This run uses the ASAP7 PDK with modified .lib files. The gates' delay, capacitance and power values were changed, so the results differ from those of the original ASAP7. The other PDK files (.lef, .gds, wire RC) are unchanged.

File: config.mk
export PLATFORM = asap7
export DESIGN_NAME = mem_read_arbiter
export DESIGN_NICKNAME = d
export VERILOG_FILES = /design/src/rtl/mem_read_arbiter.sv
export SDC_FILE = /design/constraint.sdc
export NUM_CORES = 1
export LEC_CHECK = 0
export BUFFER_PORTS_ARGS = -buffer_cell BUFx3_ASAP7_75t_R
export CORE_MARGIN = 1.5
export CORE_UTILIZATION = 40
export CORNER = TC
export DETAILED_ROUTE_END_ITERATION = 12
export GPL_TIMING_DRIVEN = 1
export PLACE_DENSITY = 0.83
export SLEW_MARGIN = 0
export SYNTH_ARGS = -nofsm -noshare
export SYNTH_HDL_FRONTEND = slang
export SYNTH_SLANG_ARGS = --single-unit
export TC_NLDM_LIB_FILES = /design/modified/asap7sc7p5t_AO_RVT_TT_nldm_211120.lib /design/modified/asap7sc7p5t_INVBUF_RVT_TT_nldm_220122.lib /design/modified/asap7sc7p5t_OA_RVT_TT_nldm_211120.lib /design/modified/asap7sc7p5t_SIMPLE_RVT_TT_nldm_211120.lib /design/modified/asap7sc7p5t_SEQ_RVT_TT_nldm_220123.lib
File: constraint.sdc
# times in ps, capacitances in fF
create_clock -name clk -period 825 [get_ports clk]
set_clock_uncertainty 5 [all_clocks]
set_input_delay 0 -clock clk [delete_from_list [all_inputs] [get_ports clk]]
set_output_delay 0 -clock clk [all_outputs]
set_load 2 [all_outputs]
File: src/rtl/mem_read_arbiter.sv
// Round-robin arbiter that shares a dual-address, single-read-enable memory reader between
// NUM_REQ requesters. Define MEM_READ_ARB_MERGE_EN to also serve same-address requests on port 1.
module mem_read_arbiter #(
  parameter int NUM_REQ = 4,
  parameter int AW      = 32,
  parameter int DW      = 32
) (
  input  logic                  clk,
  input  logic                  rst,
  input  logic [NUM_REQ-1:0]    req_valid,
  input  logic [NUM_REQ*AW-1:0] req_addr,
  output logic [NUM_REQ-1:0]    req_ready,
  output logic [NUM_REQ-1:0]    rsp_valid,
  output logic [NUM_REQ*DW-1:0] rsp_data,
  output logic                  mem_rden,
  output logic [AW-1:0]         mem_addr1,
  output logic [AW-1:0]         mem_addr2,
  input  logic [DW-1:0]         mem_dout1,
  input  logic [DW-1:0]         mem_dout2
);

  localparam int PW = $clog2(NUM_REQ);

  logic [PW-1:0]      rr_ptr;
  logic [PW-1:0]      rr_ptr_nxt;
  logic [AW-1:0]      addr_arr [NUM_REQ];

  logic               found_a;
  logic               found_b;
  logic [PW-1:0]      id_a;
  logic [PW-1:0]      id_b;
  logic [PW-1:0]      last_id;
  logic [PW-1:0]      idx;
  logic [NUM_REQ-1:0] grant1;
  logic [NUM_REQ-1:0] grant2;

  // Per-port owner masks for the read issued in the previous cycle.
  logic [NUM_REQ-1:0] own1;
  logic [NUM_REQ-1:0] own2;

  always_comb begin
    for (int unsigned i = 0; i < NUM_REQ; i++) begin
      addr_arr[i] = req_addr[i*AW +: AW];
    end
  end

  // Scan in round-robin order from rr_ptr; last_id ends at the latest-scanned grant.
  always_comb begin
    found_a = 1'b0;
    found_b = 1'b0;
    id_a    = '0;
    id_b    = '0;
    last_id = '0;
    idx     = '0;
    grant1  = '0;
    grant2  = '0;
    for (int unsigned k = 0; k < NUM_REQ; k++) begin
      idx = PW'((32'(rr_ptr) + k) % NUM_REQ);
      if (req_valid[idx]) begin
        if (!found_a) begin
          found_a      = 1'b1;
          id_a         = idx;
          last_id      = idx;
          grant1[idx]  = 1'b1;
        end
`ifdef MEM_READ_ARB_MERGE_EN
        else if (addr_arr[idx] == addr_arr[id_a]) begin
          grant1[idx]  = 1'b1;
          last_id      = idx;
        end
`endif
        else if (!found_b) begin
          found_b      = 1'b1;
          id_b         = idx;
          last_id      = idx;
          grant2[idx]  = 1'b1;
        end
      end
    end
  end

  always_comb begin
    req_ready = '0;
    mem_rden  = 1'b0;
    mem_addr1 = '0;
    mem_addr2 = '0;
    if (!rst) begin
      req_ready = grant1 | grant2;
      mem_rden  = found_a;
      if (found_a) mem_addr1 = addr_arr[id_a];
      if (found_b) mem_addr2 = addr_arr[id_b];
    end
  end

  always_comb begin
    rr_ptr_nxt = last_id + 1'b1;
    if (last_id == PW'(NUM_REQ-1)) rr_ptr_nxt = '0;
  end

  always_ff @(posedge clk) begin
    if (rst) begin
      rr_ptr <= '0;
    end else if (found_a) begin
      rr_ptr <= rr_ptr_nxt;
    end
  end

`ifdef MEM_READ_ARB_MERGE_EN
  logic [NUM_REQ-1:0] s_mask1;
  logic [NUM_REQ-1:0] s_mask2;

  always_ff @(posedge clk) begin
    if (rst) begin
      s_mask1 <= '0;
      s_mask2 <= '0;
    end else begin
      s_mask1 <= grant1;
      s_mask2 <= grant2;
    end
  end

  always_comb begin
    own1 = s_mask1;
    own2 = s_mask2;
  end
`else
  logic          s_valid1;
  logic          s_valid2;
  logic [PW-1:0] s_id1;
  logic [PW-1:0] s_id2;

  always_ff @(posedge clk) begin
    if (rst) begin
      s_valid1 <= 1'b0;
      s_valid2 <= 1'b0;
      s_id1    <= '0;
      s_id2    <= '0;
    end else begin
      s_valid1 <= found_a;
      s_valid2 <= found_b;
      s_id1    <= id_a;
      s_id2    <= id_b;
    end
  end

  always_comb begin
    own1 = '0;
    own2 = '0;
    if (s_valid1) own1[s_id1] = 1'b1;
    if (s_valid2) own2[s_id2] = 1'b1;
  end
`endif

  // Responses are dropped combinationally while reset is held.
  always_comb begin
    rsp_valid = '0;
    rsp_data  = '0;
    if (!rst) begin
      for (int unsigned i = 0; i < NUM_REQ; i++) begin
        rsp_valid[i] = own1[i] | own2[i];
        if (own1[i]) begin
          rsp_data[i*DW +: DW] = mem_dout1;
        end else if (own2[i]) begin
          rsp_data[i*DW +: DW] = mem_dout2;
        end
      end
    end
  end

endmodule

File: asap7_excerpts/config.mk
# Some lines of asap7/config.mk
# A value set with ?= is a default, which the design's own settings replace.
export DONT_USE_CELLS          = *x1p*_ASAP7* *xp*_ASAP7*
export DONT_USE_CELLS          += SDF* ICG*
export MIN_ROUTING_LAYER       ?= M2
export MIN_CLK_ROUTING_LAYER   ?= M4
export MAX_ROUTING_LAYER       ?= M7
File: asap7_excerpts/tech.lef
# Some lines of asap7/lef/asap7_tech_1x_201209.lef
LAYER M2
  TYPE ROUTING ;
  DIRECTION HORIZONTAL ;
  WIDTH 0.018 ;
  PITCH 0.045 0.036 ;
END M2
LAYER M3
  TYPE ROUTING ;
  DIRECTION VERTICAL ;
  PITCH 0.036 ;
  WIDTH 0.018 ;
END M3
LAYER M4
  TYPE ROUTING ;
  DIRECTION HORIZONTAL ;
  PITCH 0.048 ;
  WIDTH 0.024 ;
END M4
LAYER M5
  TYPE ROUTING ;
  DIRECTION VERTICAL ;
  PITCH 0.048 ;
  WIDTH 0.024 ;
END M5
LAYER M6
  TYPE ROUTING ;
  DIRECTION HORIZONTAL ;
  PITCH 0.064 ;
  WIDTH 0.032 ;
END M6
LAYER M7
  TYPE ROUTING ;
  DIRECTION VERTICAL ;
  PITCH 0.064 ;
  WIDTH 0.032 ;
  TYPE ROUTING ;
  DIRECTION VERTICAL ;
END M7
# Some lines of asap7/lef/asap7sc7p5t_28_R_1x_220121a.lef
SITE asap7sc7p5t
  CLASS CORE ;
  SIZE 0.054 BY 0.270 ;
END asap7sc7p5t
File: asap7_excerpts/setRC.tcl
# Some lines of asap7/setRC.tcl
# Resistance in kohm and capacitance in fF, per um of wire. Final timing uses extracted values instead.
set_layer_rc -layer M2 -resistance 4.62311E-02 -capacitance 1.84542E-01
set_layer_rc -layer M3 -resistance 3.63251E-02 -capacitance 1.53955E-01
set_layer_rc -layer M4 -resistance 2.03083E-02 -capacitance 1.89434E-01
set_layer_rc -layer M5 -resistance 1.93005E-02 -capacitance 1.71593E-01
set_layer_rc -layer M6 -resistance 1.18619E-02 -capacitance 1.76146E-01
set_layer_rc -layer M7 -resistance 1.25311E-02 -capacitance 1.47030E-01
set_wire_rc -signal -resistance 3.23151E-02 -capacitance 1.73323E-01
set_wire_rc -clock -resistance 5.13971E-02 -capacitance 1.44549E-01
File: asap7_excerpts/modified/cells.lib
/* modified .lib (not the original values) */
/* An excerpt, not the whole library; the values are the modified ones that the flow read. Cells:
   for some kinds of gate, the type with the most instances after synthesis of the first run. It
   also covers part of the worst setup path after layout of the first run. Some of that path's arcs
   have their delay table, with only the index points near the path's slews and loads. Of an arc's
   conditions, only those that set its delay on the path are kept. The other tables are samples, cut
   to their first index points. All files have the units and conditions of the first. Everything
   else is left out. */
/* /design/modified/asap7sc7p5t_AO_RVT_TT_nldm_211120.lib (modified) */
library (asap7sc7p5t_AO_RVT_TT_nldm_211120) {
  delay_model : table_lookup;
  capacitive_load_unit (1,ff);
  leakage_power_unit : "1pW";
  time_unit : "1ps";
  voltage_unit : "1V";
  input_threshold_pct_fall : 50;
  input_threshold_pct_rise : 50;
  nom_voltage : 0.7;
  output_threshold_pct_fall : 50;
  output_threshold_pct_rise : 50;
  slew_lower_threshold_pct_fall : 10;
  slew_lower_threshold_pct_rise : 10;
  slew_upper_threshold_pct_fall : 90;
  slew_upper_threshold_pct_rise : 90;
  lu_table_template (delay_template_7x7_x1) {
    variable_1 : input_net_transition;
    variable_2 : total_output_net_capacitance;
  }
  power_lut_template (power_template_7x7_x1) {
    variable_1 : input_transition_time;
    variable_2 : total_output_net_capacitance;
  }
  cell (AO21x1_ASAP7_75t_R) {
    area : 0.08748;
    leakage_power () {
      value : 184.426;
    }
    pin (Y) {
      direction : output;
      function : "(A1 * A2) + (B)";
      internal_power () {
        related_pin : "B";
        when : "(!A1 * !A2)";
        rise_power (power_template_7x7_x1) {
          index_1 ("5, 10");
          index_2 ("0.72, 1.44, 2.88");
          values ( \
            "0.0717611, 0.0746395, 0.0769959", \
            "0.0688075, 0.0715233, 0.0739664" \
          );
        }
      }
    }
    pin (A1) {
      direction : input;
      capacitance : 0.422579;
      rise_capacitance : 0.422579;
      fall_capacitance : 0.416084;
    }
    pin (A2) {
      direction : input;
      capacitance : 0.433215;
      rise_capacitance : 0.433215;
      fall_capacitance : 0.432904;
    }
    pin (B) {
      direction : input;
      capacitance : 0.43376;
      rise_capacitance : 0.429028;
      fall_capacitance : 0.43376;
    }
  }
  cell (AO22x1_ASAP7_75t_R) {
    area : 0.13122;
    pin (Y) {
      direction : output;
      function : "(A1 * A2) + (B1 * B2)";
      timing () {
        related_pin : "B1";
        timing_sense : positive_unate;
        timing_type : combinational;
        when : "(!A1 * A2 * B2)";
        cell_fall (delay_template_7x7_x1) {
          index_1 ("10, 20");
          index_2 ("0.72, 1.44");
          values ( \
            "27.9616, 31.502", \
            "31.5134, 35.0569" \
          );
        }
      }
    }
    pin (A1) {
      direction : input;
      capacitance : 0.283697;
      rise_capacitance : 0.283697;
      fall_capacitance : 0.283279;
    }
    pin (A2) {
      direction : input;
      capacitance : 0.310518;
      rise_capacitance : 0.307237;
      fall_capacitance : 0.310518;
    }
    pin (B1) {
      direction : input;
      capacitance : 0.301668;
      rise_capacitance : 0.301668;
      fall_capacitance : 0.297608;
    }
    pin (B2) {
      direction : input;
      capacitance : 0.321816;
      rise_capacitance : 0.321816;
      fall_capacitance : 0.321662;
    }
  }
}
/* /design/modified/asap7sc7p5t_INVBUF_RVT_TT_nldm_220122.lib (modified) */
library (asap7sc7p5t_INVBUF_RVT_TT_nldm_211120) {
  lu_table_template (delay_template_7x7_x1) {
    variable_1 : input_net_transition;
    variable_2 : total_output_net_capacitance;
  }
  cell (BUFx2_ASAP7_75t_R) {
    area : 0.0729;
    leakage_power () {
      value : 158.254;
    }
    pin (Y) {
      direction : output;
      function : "A";
    }
    pin (A) {
      direction : input;
      capacitance : 0.523593;
      rise_capacitance : 0.523593;
      fall_capacitance : 0.523545;
    }
  }
  cell (BUFx3_ASAP7_75t_R) {
    area : 0.08748;
    pin (Y) {
      direction : output;
      function : "A";
      timing () {
        related_pin : "A";
        timing_sense : positive_unate;
        timing_type : combinational;
        cell_rise (delay_template_7x7_x1) {
          index_1 ("80, 160");
          index_2 ("11.52, 23.04, 46.08");
          values ( \
            "46.5134, 61.5852, 91.4421", \
            "56.141, 71.1608, 101.123" \
          );
        }
      }
    }
    pin (A) {
      direction : input;
      capacitance : 0.616998;
      rise_capacitance : 0.616998;
      fall_capacitance : 0.616975;
    }
  }
  cell (INVx1_ASAP7_75t_R) {
    area : 0.04374;
    leakage_power () {
      value : 49.624;
    }
    pin (Y) {
      direction : output;
      function : "!A";
      timing () {
        related_pin : "A";
        timing_sense : negative_unate;
        timing_type : combinational;
        cell_rise (delay_template_7x7_x1) {
          index_1 ("80, 160, 320");
          index_2 ("2.88, 5.76, 11.52");
          values ( \
            "62.3725, 87.4546, 125.505", \
            "85.4282, 120.381, 170.821", \
            "116.337, 165.592, 236.324" \
          );
        }
      }
    }
    pin (A) {
      direction : input;
      capacitance : 0.464946;
      rise_capacitance : 0.464946;
      fall_capacitance : 0.464735;
    }
  }
}
/* /design/modified/asap7sc7p5t_OA_RVT_TT_nldm_211120.lib (modified) */
library (asap7sc7p5t_OA_RVT_TT_nldm_211120) {
  lu_table_template (delay_template_7x7_x1) {
    variable_1 : input_net_transition;
    variable_2 : total_output_net_capacitance;
  }
  power_lut_template (power_template_7x7_x1) {
    variable_1 : input_transition_time;
    variable_2 : total_output_net_capacitance;
  }
  cell (OA211x2_ASAP7_75t_R) {
    area : 0.11664;
    leakage_power () {
      value : 179.044;
    }
    pin (Y) {
      direction : output;
      function : "(A1 * B * C) + (A2 * B * C)";
      internal_power () {
        related_pin : "C";
        when : "(!A1 * A2 * B)";
        rise_power (power_template_7x7_x1) {
          index_1 ("5, 10, 20");
          index_2 ("1.44, 2.88");
          values ( \
            "0.180626, 0.18656", \
            "0.178735, 0.184801", \
            "0.177387, 0.182989" \
          );
        }
      }
    }
    pin (A1) {
      direction : input;
      capacitance : 0.356307;
      rise_capacitance : 0.35268;
      fall_capacitance : 0.356307;
    }
    pin (A2) {
      direction : input;
      capacitance : 0.377343;
      rise_capacitance : 0.377155;
      fall_capacitance : 0.377343;
    }
    pin (B) {
      direction : input;
      capacitance : 0.287483;
      rise_capacitance : 0.287483;
      fall_capacitance : 0.282911;
    }
    pin (C) {
      direction : input;
      capacitance : 0.295251;
      rise_capacitance : 0.295251;
      fall_capacitance : 0.288975;
    }
  }
  cell (OAI21x1_ASAP7_75t_R) {
    area : 0.11664;
    pin (Y) {
      direction : output;
      function : "(!A1 * !A2) + (!B)";
      timing () {
        related_pin : "B";
        timing_sense : negative_unate;
        timing_type : combinational;
        when : "(!A1 * A2)";
        cell_fall (delay_template_7x7_x1) {
          index_1 ("20, 40, 80, 160");
          index_2 ("0.72, 1.44");
          values ( \
            "16.6401, 20.1084", \
            "21.4112, 26.0543", \
            "27.6756, 33.9559", \
            "35.8745, 44.1856" \
          );
        }
      }
    }
    pin (A1) {
      direction : input;
      capacitance : 0.812052;
      rise_capacitance : 0.812052;
      fall_capacitance : 0.800847;
    }
    pin (A2) {
      direction : input;
      capacitance : 0.695323;
      rise_capacitance : 0.695323;
      fall_capacitance : 0.695268;
    }
    pin (B) {
      direction : input;
      capacitance : 0.913004;
      rise_capacitance : 0.911442;
      fall_capacitance : 0.913004;
    }
  }
}
/* /design/modified/asap7sc7p5t_SIMPLE_RVT_TT_nldm_211120.lib (modified) */
library (asap7sc7p5t_SIMPLE_RVT_TT_nldm_211120) {
  lu_table_template (delay_template_7x7_x1) {
    variable_1 : input_net_transition;
    variable_2 : total_output_net_capacitance;
  }
  power_lut_template (power_template_7x7_x1) {
    variable_1 : input_transition_time;
    variable_2 : total_output_net_capacitance;
  }
  cell (AND2x2_ASAP7_75t_R) {
    area : 0.08748;
    leakage_power () {
      value : 115.335;
    }
    pin (Y) {
      direction : output;
      function : "(A * B)";
      timing () {
        related_pin : "A";
        timing_sense : positive_unate;
        timing_type : combinational;
        cell_rise (delay_template_7x7_x1) {
          index_1 ("5, 10");
          index_2 ("1.44, 2.88");
          values ( \
            "26.0967, 30.9089", \
            "27.7235, 32.5212" \
          );
        }
      }
      internal_power () {
        related_pin : "B";
        rise_power (power_template_7x7_x1) {
          index_1 ("5, 10, 20");
          index_2 ("1.44, 2.88, 5.76");
          values ( \
            "0.173346, 0.181194, 0.18923", \
            "0.169998, 0.177759, 0.185979", \
            "0.163967, 0.168471, 0.17564" \
          );
        }
      }
    }
    pin (A) {
      direction : input;
      capacitance : 0.391494;
      rise_capacitance : 0.391494;
      fall_capacitance : 0.380783;
    }
    pin (B) {
      direction : input;
      capacitance : 0.426321;
      rise_capacitance : 0.42608;
      fall_capacitance : 0.426321;
    }
  }
  cell (MAJx2_ASAP7_75t_R) {
    area : 0.13122;
    leakage_power () {
      value : 277.264;
    }
    pin (Y) {
      direction : output;
      function : "(A * B) + (A * C) + (B * C)";
      timing () {
        related_pin : "A";
        timing_sense : positive_unate;
        timing_type : combinational;
        cell_rise (delay_template_7x7_x1) {
          index_1 ("5, 10, 20");
          index_2 ("1.44, 2.88, 5.76");
          values ( \
            "31.1833, 36.7167, 46.1119", \
            "33.306, 38.8284, 48.2232", \
            "37.9606, 43.4614, 52.8551" \
          );
        }
      }
    }
    pin (A) {
      direction : input;
      capacitance : 0.436261;
      rise_capacitance : 0.435995;
      fall_capacitance : 0.436261;
    }
    pin (B) {
      direction : input;
      capacitance : 0.823228;
      rise_capacitance : 0.816702;
      fall_capacitance : 0.823228;
    }
    pin (C) {
      direction : input;
      capacitance : 0.700077;
      rise_capacitance : 0.700077;
      fall_capacitance : 0.69947;
    }
  }
  cell (NAND2x1_ASAP7_75t_R) {
    area : 0.08748;
    leakage_power () {
      value : 145.064;
    }
    pin (Y) {
      direction : output;
      function : "(!A) + (!B)";
      timing () {
        related_pin : "A";
        timing_sense : negative_unate;
        timing_type : combinational;
        cell_rise (delay_template_7x7_x1) {
          index_1 ("5, 10");
          index_2 ("0.72, 1.44");
          values ( \
            "9.96202, 12.8076", \
            "11.6088, 14.5478" \
          );
        }
      }
    }
    pin (A) {
      direction : input;
      capacitance : 1.00008;
      rise_capacitance : 1.00008;
      fall_capacitance : 0.963511;
    }
    pin (B) {
      direction : input;
      capacitance : 1.00023;
      rise_capacitance : 0.998731;
      fall_capacitance : 1.00023;
    }
  }
  cell (NOR2x1_ASAP7_75t_R) {
    area : 0.08748;
    leakage_power () {
      value : 66.4709;
    }
    pin (Y) {
      direction : output;
      function : "(!A * !B)";
      timing () {
        related_pin : "A";
        timing_sense : negative_unate;
        timing_type : combinational;
        cell_rise (delay_template_7x7_x1) {
          index_1 ("5, 10, 20");
          index_2 ("0.72, 1.44");
          values ( \
            "14.434, 18.7974", \
            "16.7724, 21.1703", \
            "20.4852, 25.3788" \
          );
        }
      }
    }
    pin (A) {
      direction : input;
      capacitance : 0.951292;
      rise_capacitance : 0.915556;
      fall_capacitance : 0.951292;
    }
    pin (B) {
      direction : input;
      capacitance : 0.966321;
      rise_capacitance : 0.966321;
      fall_capacitance : 0.963974;
    }
  }
  cell (OR3x1_ASAP7_75t_R) {
    area : 0.08748;
    leakage_power () {
      value : 118.544;
    }
    pin (Y) {
      direction : output;
      function : "(A) + (B) + (C)";
      timing () {
        related_pin : "A";
        timing_sense : positive_unate;
        timing_type : combinational;
        cell_rise (delay_template_7x7_x1) {
          index_1 ("5, 10, 20");
          index_2 ("0.72, 1.44, 2.88");
          values ( \
            "18.4935, 22.7473, 30.8312", \
            "20.8228, 25.0685, 33.1651", \
            "24.819, 29.075, 37.1806" \
          );
        }
      }
    }
    pin (A) {
      direction : input;
      capacitance : 0.490952;
      rise_capacitance : 0.490952;
      fall_capacitance : 0.489212;
    }
    pin (B) {
      direction : input;
      capacitance : 0.459041;
      rise_capacitance : 0.449647;
      fall_capacitance : 0.459041;
    }
    pin (C) {
      direction : input;
      capacitance : 0.459279;
      rise_capacitance : 0.449008;
      fall_capacitance : 0.459279;
    }
  }
}
/* /design/modified/asap7sc7p5t_SEQ_RVT_TT_nldm_220123.lib (modified) */
library (asap7sc7p5t_SEQ_RVT_TT_nldm_220123) {
  lu_table_template (delay_template_7x7) {
    variable_1 : input_net_transition;
    variable_2 : total_output_net_capacitance;
  }
  cell (DFFHQNx1_ASAP7_75t_R) {
    area : 0.2916;
    leakage_power () {
      value : 192.979;
    }
    pin (QN) {
      direction : output;
      function : "IQN";
      timing () {
        related_pin : "CLK";
        timing_sense : non_unate;
        timing_type : rising_edge;
        cell_fall (delay_template_7x7) {
          index_1 ("5, 10, 20, 40");
          index_2 ("5.76, 11.52");
          values ( \
            "119.19, 153.645", \
            "122.093, 156.54", \
            "127.561, 162.02", \
            "136.963, 171.447" \
          );
        }
      }
    }
    pin (CLK) {
      direction : input;
      capacitance : 0.417768;
      rise_capacitance : 0.417531;
      fall_capacitance : 0.417768;
    }
    pin (D) {
      direction : input;
      capacitance : 0.491763;
      rise_capacitance : 0.491763;
      fall_capacitance : 0.489021;
    }
    ff (IQN,IQNN) {
      clocked_on : "CLK";
      next_state : "!D";
    }
  }
}
Results with the modified .lib:
Use of the excerpt's cells after synthesis of the first run
Cells by type: AO21x1 (number 269, total area 23.532 µm²); AND2x2 (number 261, total area 22.832 µm²); BUFx2 (number 103, total area 7.509 µm²); OA211x2 (number 69, total area 8.048 µm²); BUFx3 (number 67, total area 5.861 µm²); AO22x1 (number 36, total area 4.724 µm²); INVx1 (number 11, total area 0.481 µm²); OR3x1 (number 10, total area 0.875 µm²); NAND2x1 (number 9, total area 0.787 µm²); DFFHQNx1 (number 8, total area 2.333 µm²); MAJx2 (number 4, total area 0.525 µm²); NOR2x1 (number 4, total area 0.350 µm²); OAI21x1 (number 2, total area 0.233 µm²); types not in the excerpt (14) (number 138, total area 13.982 µm²); all cells (number 991, total area 92.073 µm²).

Cell delays on the worst setup path of the routed design of the first run
Extracted parasitics: loads include the wires, and delays are computed at the effective capacitance, not at the whole load.

Path type: register to output. Launch clock arrival: 44.1 ps.

Arc by arc: DFFHQNx1 (timing arc CLK->QN, transitions rise->fall, wire delay to the input 0.0 ps, slew at the input 11.6 ps, fanout 16, load capacitance 10.39 fF, cell delay 149.4 ps, output arrival 193.6 ps); INVx1 (timing arc A->Y, transitions fall->rise, wire delay to the input 2.3 ps, slew at the input 146.8 ps, fanout 8, load capacitance 4.00 fF, cell delay 94.3 ps, output arrival 290.2 ps); AO21x1 (timing arc B->Y, transitions rise->rise, wire delay to the input 0.6 ps, slew at the input 115.7 ps, fanout 27, load capacitance 12.85 fF, cell delay 84.2 ps, output arrival 375.0 ps); BUFx3 (timing arc A->Y, transitions rise->rise, wire delay to the input 3.9 ps, slew at the input 131.8 ps, fanout 39, load capacitance 18.17 fF, cell delay 58.5 ps, output arrival 437.3 ps); OAI21x1 (timing arc B->Y, transitions rise->fall, wire delay to the input 1.9 ps, slew at the input 63.0 ps, fanout 2, load capacitance 1.31 fF, cell delay 29.5 ps, output arrival 468.8 ps); BUFx3 (timing arc A->Y, transitions fall->fall, wire delay to the input 0.1 ps, slew at the input 56.5 ps, fanout 38, load capacitance 21.71 fF, cell delay 50.4 ps, output arrival 519.3 ps); AO21x1 (timing arc A2->Y, transitions fall->fall, wire delay to the input 9.5 ps, slew at the input 65.2 ps, fanout 1, load capacitance 0.52 fF, cell delay 33.9 ps, output arrival 562.7 ps); AO22x1 (timing arc B1->Y, transitions fall->fall, wire delay to the input 0.1 ps, slew at the input 10.7 ps, fanout 1, load capacitance 0.93 fF, cell delay 29.2 ps, output arrival 592.0 ps); BUFx3 (timing arc A->Y, transitions fall->fall, wire delay to the input 0.1 ps, slew at the input 15.5 ps, fanout 1, load capacitance 2.76 fF, cell delay 21.7 ps, output arrival 613.8 ps).

Data arrival time: 614.4 ps. Data required time: 820.0 ps. Setup slack: 205.6 ps.

Results with the modified .lib:
==> results.md, run 1 <==
- Status: completed
- Post-synth top area share: 25.6%
- Layout cell share with drive strength beyond 1: 62.2%
- Period utilization: 75.1%
- Die Wd: 18.2 um
- Ys flop type: DFFHQNx1
- First-pass GRT wire length: 5070 um
- Critical Path RT: 820 ps
- Clk slew on worst S/H paths: 12 ps
- Vert. Die Dim: 18.2 um
- DRC violations left: 0
- Worst setup SP type: flip-flop
- Number of global-route vias before repair: 9179
- DR iter-0 viols: between 300 and 400
- Slew headroom: approximately 15%
- Grt ovf: 0
- Worst-Skew Late Latency: 44 ps
- GRT Max-Usage Layer: M2
- Final hold slack: ~4 ps
- CP endpoint kind: output port
- # setup viols final: 0
- Row cnt: 55
- Placed cell count: around 1300
- Fin Setup TNS: 0 ps
- M4 Usage GRT: under 10%
- Max clock buf depth: 2
- Diode count: 0
- Initial Util: 41.0%
- Final wirelength: 3500 um
- Area Growth Syn to Fin: 27.8%
- Clock root buffer: BUFx4
- Synth cell count leaders: AO21x1, AND2x2, BUFx2
- Distinct cells, synth: 27
- Total number of vias: roughly 11000
- I/O pins: ~400
- PortBufs: 398
- Overall power: 207 uW
- Total track usage: 11.8%
- Clk sinks: 8
- Final hold viol count: 0
- Async SR Flop Fraction: 0%
- Leakage: ~150 nW
- Post-synthesis net count: 1189
- GRT M3 Usage: 22.0%
- HP Class: in2reg
- Finished Layout Cells: ~1300
- Post-DP HPWL: between 2000 and 3000 um
- H-tree lvl count: 1
- CTS tree: built
- Tightest Pin Transition: 273 ps
- DR vias/cell: about 7.9
- Type of the worst setup path: reg2out
- Critical Path AT: slightly above 600 ps
- Drt pass-1 iters: 4
- Die area: 330 sq um
- Wire per inst: 2.61 um
- Synth Instances: 991
- Core area: 225 sq um
- Pin count of the biggest net entering global routing: 84
- Cell accounting for the most synthesized area: AO21x1
- DRT antenna net count: 0
- Yosys reg bits: 8
- FILL cells: 1272
- Avg Inst Size Synth: around 0.093 sq um
- PwrDens: ~1800 nW/um^2
- RSZ-0062 raised after global routing: false
- Fmax: 1610 MHz
- Most common cell in the netlist: AO21x1
- Synthesized area: 92.1 sq um
- Yosys warnings: 1
- Worst vdd ir: 0.609 mV
- Clock buffer count from CTS: 3
- Max-slew violations: 0
- Register area share after synthesis: under 10%
- Minimum clock period: 619 ps
- MaxCap Viol Count: 0
- CP Max Fanout: 39
- Synth top area cells: AO21x1, AND2x2, OA211x2, BUFx2, AND3x1
- M2 usage in global routing: 25.1%
- Final Wtd Congestion: 0.598
- Nets: ~1400
- Final Util: between 50% and 60%
-- metal layers --
metal | wire, um | part of all wire [%]
M4 | 708 | 20
M7 | 0 | 0
M2 | 1060 | 30
M3 | 1500 | 43
M5 | 237 | 6.8
M6 | 2 | 0.057
-- cells in the final DEF (no fill, tap or decap) --
master,n
OR4x1,1
NOR2x1,4
AO32x1,34
INVx2,4
OA211x2,69
BUFx3,409
BUFx2,3
MAJx2,4
OA21x2,8
AND2x2,261
OR3x1,10
AND3x2,1
NAND2x2,1
OAI21x1,2
AND3x1,71
AOI221x1,1
DFFHQNx1,8
INVx1,11
AO22x1,36
AO21x2,1
AO21x1,268
NOR2x2,2
AOI21x1,6
AND4x1,3
AO221x1,1
AOI211x1,1
BUFx4,3
NAND2x1,9
-- sequential cells by signal, indices dropped and copies added, names as in the netlist --
register,cells
rr_ptr,2
s_id1,2
s_id2,2
s_valid2,1
s_valid1,1
-- metrics by stage --
stage	area [sq um]	worst slack [ps]
floorplan	92.1	443
global placement	117	291
detailed placement	117	280
CTS	118	225
global route	118	188
finish	118	206
-- area by class of cell --
class / instances / area, sq um / area share [%]
clock buffers: 3 / 0.306 / 0.260
inverters: 15 / 0.714 / 0.607
multi-input cells: 794 / 75.1 / 63.8
flip-flops and latches: 8 / 2.33 / 1.98
well taps: 110 / 3.21 / 2.73
repair buffers: 412 / 36.0 / 30.6
-- worst max-delay path: stages (launching register included) --
cell      delay (ps)
DFFHQNx1         149
INVx1             94
AO21x1            84
BUFx3             58
OAI21x1           30
BUFx3             50
AO21x1            34
AO22x1            29
BUFx3             22
-- report_power, final --
| group | total [mW] | switching, mW | internal, mW | leakage, nW |
|---|---|---|---|---|
| combinational | 0.185 | 0.0843 | 0.100 | 144 |
| clock | 0.00966 | 0.00331 | 0.00635 | 0.415 |
| sequential | 0.0131 | 0.00150 | 0.0116 | 1.53 |
-- path summary, 6_finish.rpt --
kind | end | depth (start not counted) | slack (ps) | from
min | s_valid1 | 3 | 4 | req_valid[0]
max | mem_addr1[27] | 8 | 206 | rr_ptr[1]
max reg2reg | s_id1[1] | 6 | 287 | rr_ptr[1]
min reg2reg | rr_ptr[0] | 2 | 126 | rr_ptr[0]
-- repair_timing --
| item | in CTS | in global routing |
|---|---|---|
| endpoints found under the hold margin | 4 | 0 |
| hold buffers | 3 | 0 |
| setup buffers | 0 | 0 |
| resized for setup | 0 | 0 |
-- cell families (layout without fill, tap and decap cells) --
logic type,count (synthesis),after routing,synth area share [%]
and+or+nand+nor,363,363,34.8
AOI/OAI and AO/OA,427,427,46.2
buffers and inverters,189,430,15.9
adders and majority gates,4,4,0.570
DFF,8,8,2.53
Power figures use the tool's default switching activity.
==> inputs of run 2 (changes only) <==
- ABC_AREA: default -> 1
- PLACE_DENSITY: 0.83 -> 0.79
- clock period: 825 -> 570 ps (I/O delays scaled with it)
Results with the modified .lib:
==> run 2 against run 1 <==
The flow now finishes with violations (setup timing). Worst setup slack got worse by 230 ps. Clock-buffer cell count unchanged. Die area rose by 24%. Sequential power rose by 130%. Critical endpoint is now mem_addr2[23]. Via count up 13%. Global-route usage is 0.91 points lower. Utilization rose by 1.1 points. Combinational power grew to 9.1 times the previous value. Largest cell class unchanged. Non-clock buffer count rose by 48. Routed wire length increased by 14%. Clock power grew 50%. First-iteration DRC count decreased by 45%.
==> results.md, run 2 <==
- Synth top area cells: NAND3x1, AOI21x1, NAND2x1, AND2x2, OAI21x1
- Sequential power share: 1.8% (-4.5 points)
- Distinct cells, synth: 27 (unchanged)
- Tightest Pin Transition: 237 ps (-36.0 ps)
- Worst setup SP type: flip-flop
- CP endpoint kind: output port
- Area Growth Syn to Fin: 31.2%
- Comb power frac: 97.4% (+8.4 points)
- PwrDens: 11000 nW/um^2 (+520%)
- Vert. Die Dim: 20.3 um (+12%)
- Total number of vias: 11900 (+13%)
- Most common cell in the netlist: NAND2x1
- P_int: 674 uW (+470%)
- Max-slew violations: 0 (unchanged)
- Clock buffer count from CTS: 3 (unchanged)
- Die area: 411 sq um (+24%)
- Pin count of the biggest net entering global routing: 98 (+17%)
- Die Wd: 20.3 um (+12%)
- Clock network power share: 0.8% (-3.9 points)
- Ys flop type: DFFHQNx1
- Status: finished with violations
- Final hold viol count: 0 (unchanged)
- DR iter-0 viols: 169 (-45%)
- CP Max Fanout: 64 (+64%)
- Period utilization: 104%
- Post-synthesis net count: 1433 (+21%)
- Yosys warnings: 1 (unchanged)
- Fin Setup TNS: -183 ps (-183 ps)
- R2R depth: 13 (+7)
- Post-DP HPWL: 3110 um (+16%)
- Grt ovf: 0 (unchanged)
- # setup viols final: 17 (+17)
- Sw frac: 60.8% (+18 points)
- Diode count: 0 (unchanged)
- Finished Layout Cells: 1716 (+28%)
- Largest regs: rr_ptr (2), s_id1 (2), s_id2 (2)
- Clock root buffer: BUFx4
- Drt pass-1 iters: 4 (unchanged)
- Area of the multi-input gates: 99.6 sq um (+33%)
- H-tree lvl count: 1 (unchanged)
- FILL cells: 1554 (+22%)
- Layout cell share with drive strength beyond 1: 42.6% (-20 points)
- Row cnt: 63 (+15%)
- Yosys reg bits: 8 (unchanged)
- Placed cell count: 1676 (+25%)
- PortBufs: 398 (unchanged)
- Nets: 1790 (+25%)
- Psw: 1.05 mW (+1100%)
- Initial Util: 40.7% (-0.27 points)
- Fmax: 1690 MHz
- FF/Latch Area: 2.33 sq um (unchanged)
- Clk sinks: 8 (unchanged)
- Async SR Flop Fraction: 0% (unchanged)
- Most frequent cells in the layout: BUFx3, NAND2x1, INVx1
- Minimum clock period: 591 ps
- Post-synth top area share: 17.6% (-8.0 points)
- Number of global-route vias before repair: 10600 (+16%)
- Wire per inst: 2.32 um (-11%)
- Core area: 293 sq um (+30%)
- Worst vdd ir: 6.57 mV (+980%)
- Type of the worst setup path: reg2out
- HP Class: in2reg
- MaxCap Viol Count: 0 (unchanged)
- Max clock buf depth: 2 (unchanged)
- Synthesized area: 119 sq um (+30%)
- Min-Delay Path Depth: 4 (+1)
- Final wirelength: 3980 um (+14%)
- Final Wtd Congestion: 0.636 (+6.3%)
- Leading cell type in the layout, fill and taps excluded: BUFx3
- Failing checks: setup timing
- CTS tree: built
- Leakage: 182 nW (+25%)
- Total track usage: 10.9% (-0.91 points)
- Critical Path RT: 565 ps (-255 ps)
- Cell accounting for the most synthesized area: NAND3x1
- First-pass GRT wire length: 5820 um (+15%)
- Synth Instances: 1235 (+25%)
- DRT antenna net count: 0 (unchanged)
- Critical Path AT: 586 ps (-28 ps)
- Clk slew on worst S/H paths: 13 ps (+2 ps)
- Synth cell count leaders: NAND2x1, INVx1, AND2x2
- DR vias/cell: 6.94 (-12%)
- DRC violations left: 0 (unchanged)
- Setup ws final: -21.2 ps (-227 ps)
- Avg Inst Size Synth: 0.0967 sq um (+4.0%)
- Post-place instance area: 152 sq um (+30%)
- Worst-Skew Late Latency: 45 ps (about the same)
- I/O pins: 399 (unchanged)
- Register area share after synthesis: 1.95% (-0.58 points)
- Overall power: 1.72 mW (+730%)
- Slew headroom: 25.9% (+11 points)
- Final Cell Area: 157 sq um (+33%)
==> run 2: cell count changes in the layout (fill, tap and decap cells not counted), moves of 71 or more <==
cell	before	now
NAND3x1	0	128
NAND2x1	9	193
AOI21x1	6	146
AND2x2	261	163
AND3x1	71	0
AO21x1	268	138
OAI21x1	2	106
INVx1	11	182
==> run 2: path summary, 6_finish.rpt <==
| path | from | endpoint | slack (ps) |
|---|---|---|---|
| worst max-delay path | rr_ptr[0] | mem_addr2[23] | -21 |
| worst min-delay path | rst | s_id2[1] | 9 |
| worst max register to register | rr_ptr[0] | s_id1[1] | 98 |
| worst min register to register | rr_ptr[1] | rr_ptr[1] | 133 |
==> run 2: worst max-delay path, stage by stage (launching register included) <==
cell      delay [ps]
DFFHQNx1          83
BUFx5             33
BUFx3             26
NAND2x1           13
NAND2x1           23
NAND2x2           17
NAND2x2           21
BUFx3             23
BUFx3             17
NAND3x1           12
AOI21x1           25
NAND2x1           20
BUFx10            37
NAND3x1           63
NAND3x1           15
AOI21x1           15
BUFx3             25
==> run 2: cell type report <==
type	count	share of cell area, %
Multi-Input combinational cell	921	63.6
Timing Repair inverter	1	0.0651
Sequential cell	8	1.49
Clock buffer	3	0.195
Timing Repair Buffer	460	26.4
Inverter	197	5.85
Tap cell	126	2.35
==> run 2: routing by layer <==
metal	vias up	wire length [um]	track usage, %
M5	0	199	2.89
M6	0	0	0
M1	4651	-	-
M2	6120	1340	23.5
M4	185	645	5.59
M7	-	0	0
M3	953	1800	21.1
==> run 2: power groups by stage <==
stage	logic, mW	clock network, mW	registers [mW]
detailed placement	1.59	0	0.0309
global route	1.75	0.0150	0.0309
global placement	1.58	0	0.0307
finish	1.68	0.0145	0.0304
floorplan	1.28	0	0.0309
CTS	1.61	0.0146	0.0303
==> run 2: stage by stage <==
stage               hold slack [ps]  utilization [%]  worst slack, ps
finish                         9.24             53.5            -21.2
CTS                            10.2             52.2             8.93
floorplan                      15.9                -              104
global placement               15.6             51.9             31.7
global route                   13.2             53.5            -8.61
detailed placement             14.9             51.9             22.0
==> run 2: timing repair <==
item | in CTS | in global routing
setup buffers | 2 | 29
endpoints found under the hold margin | 4 | 0
gates resized for setup | 4 | 14
pin swaps | 1 | 19
hold buffers | 3 | 0
gates cloned | 1 | 2
endpoints found under the setup margin | 32 | 64
==> run 2: logic make-up (layout without fill, tap and decap cells) <==
group	after synthesis	in the layout	synth area share, %
AO/OA/AOI/OAI	399	399	35.6
flip-flops	8	8	1.95
adder cells (fa/ha/maj)	2	2	0.220
buffers and inverters	307	661	15.1
AND/OR/NAND/NOR	519	520	47.1
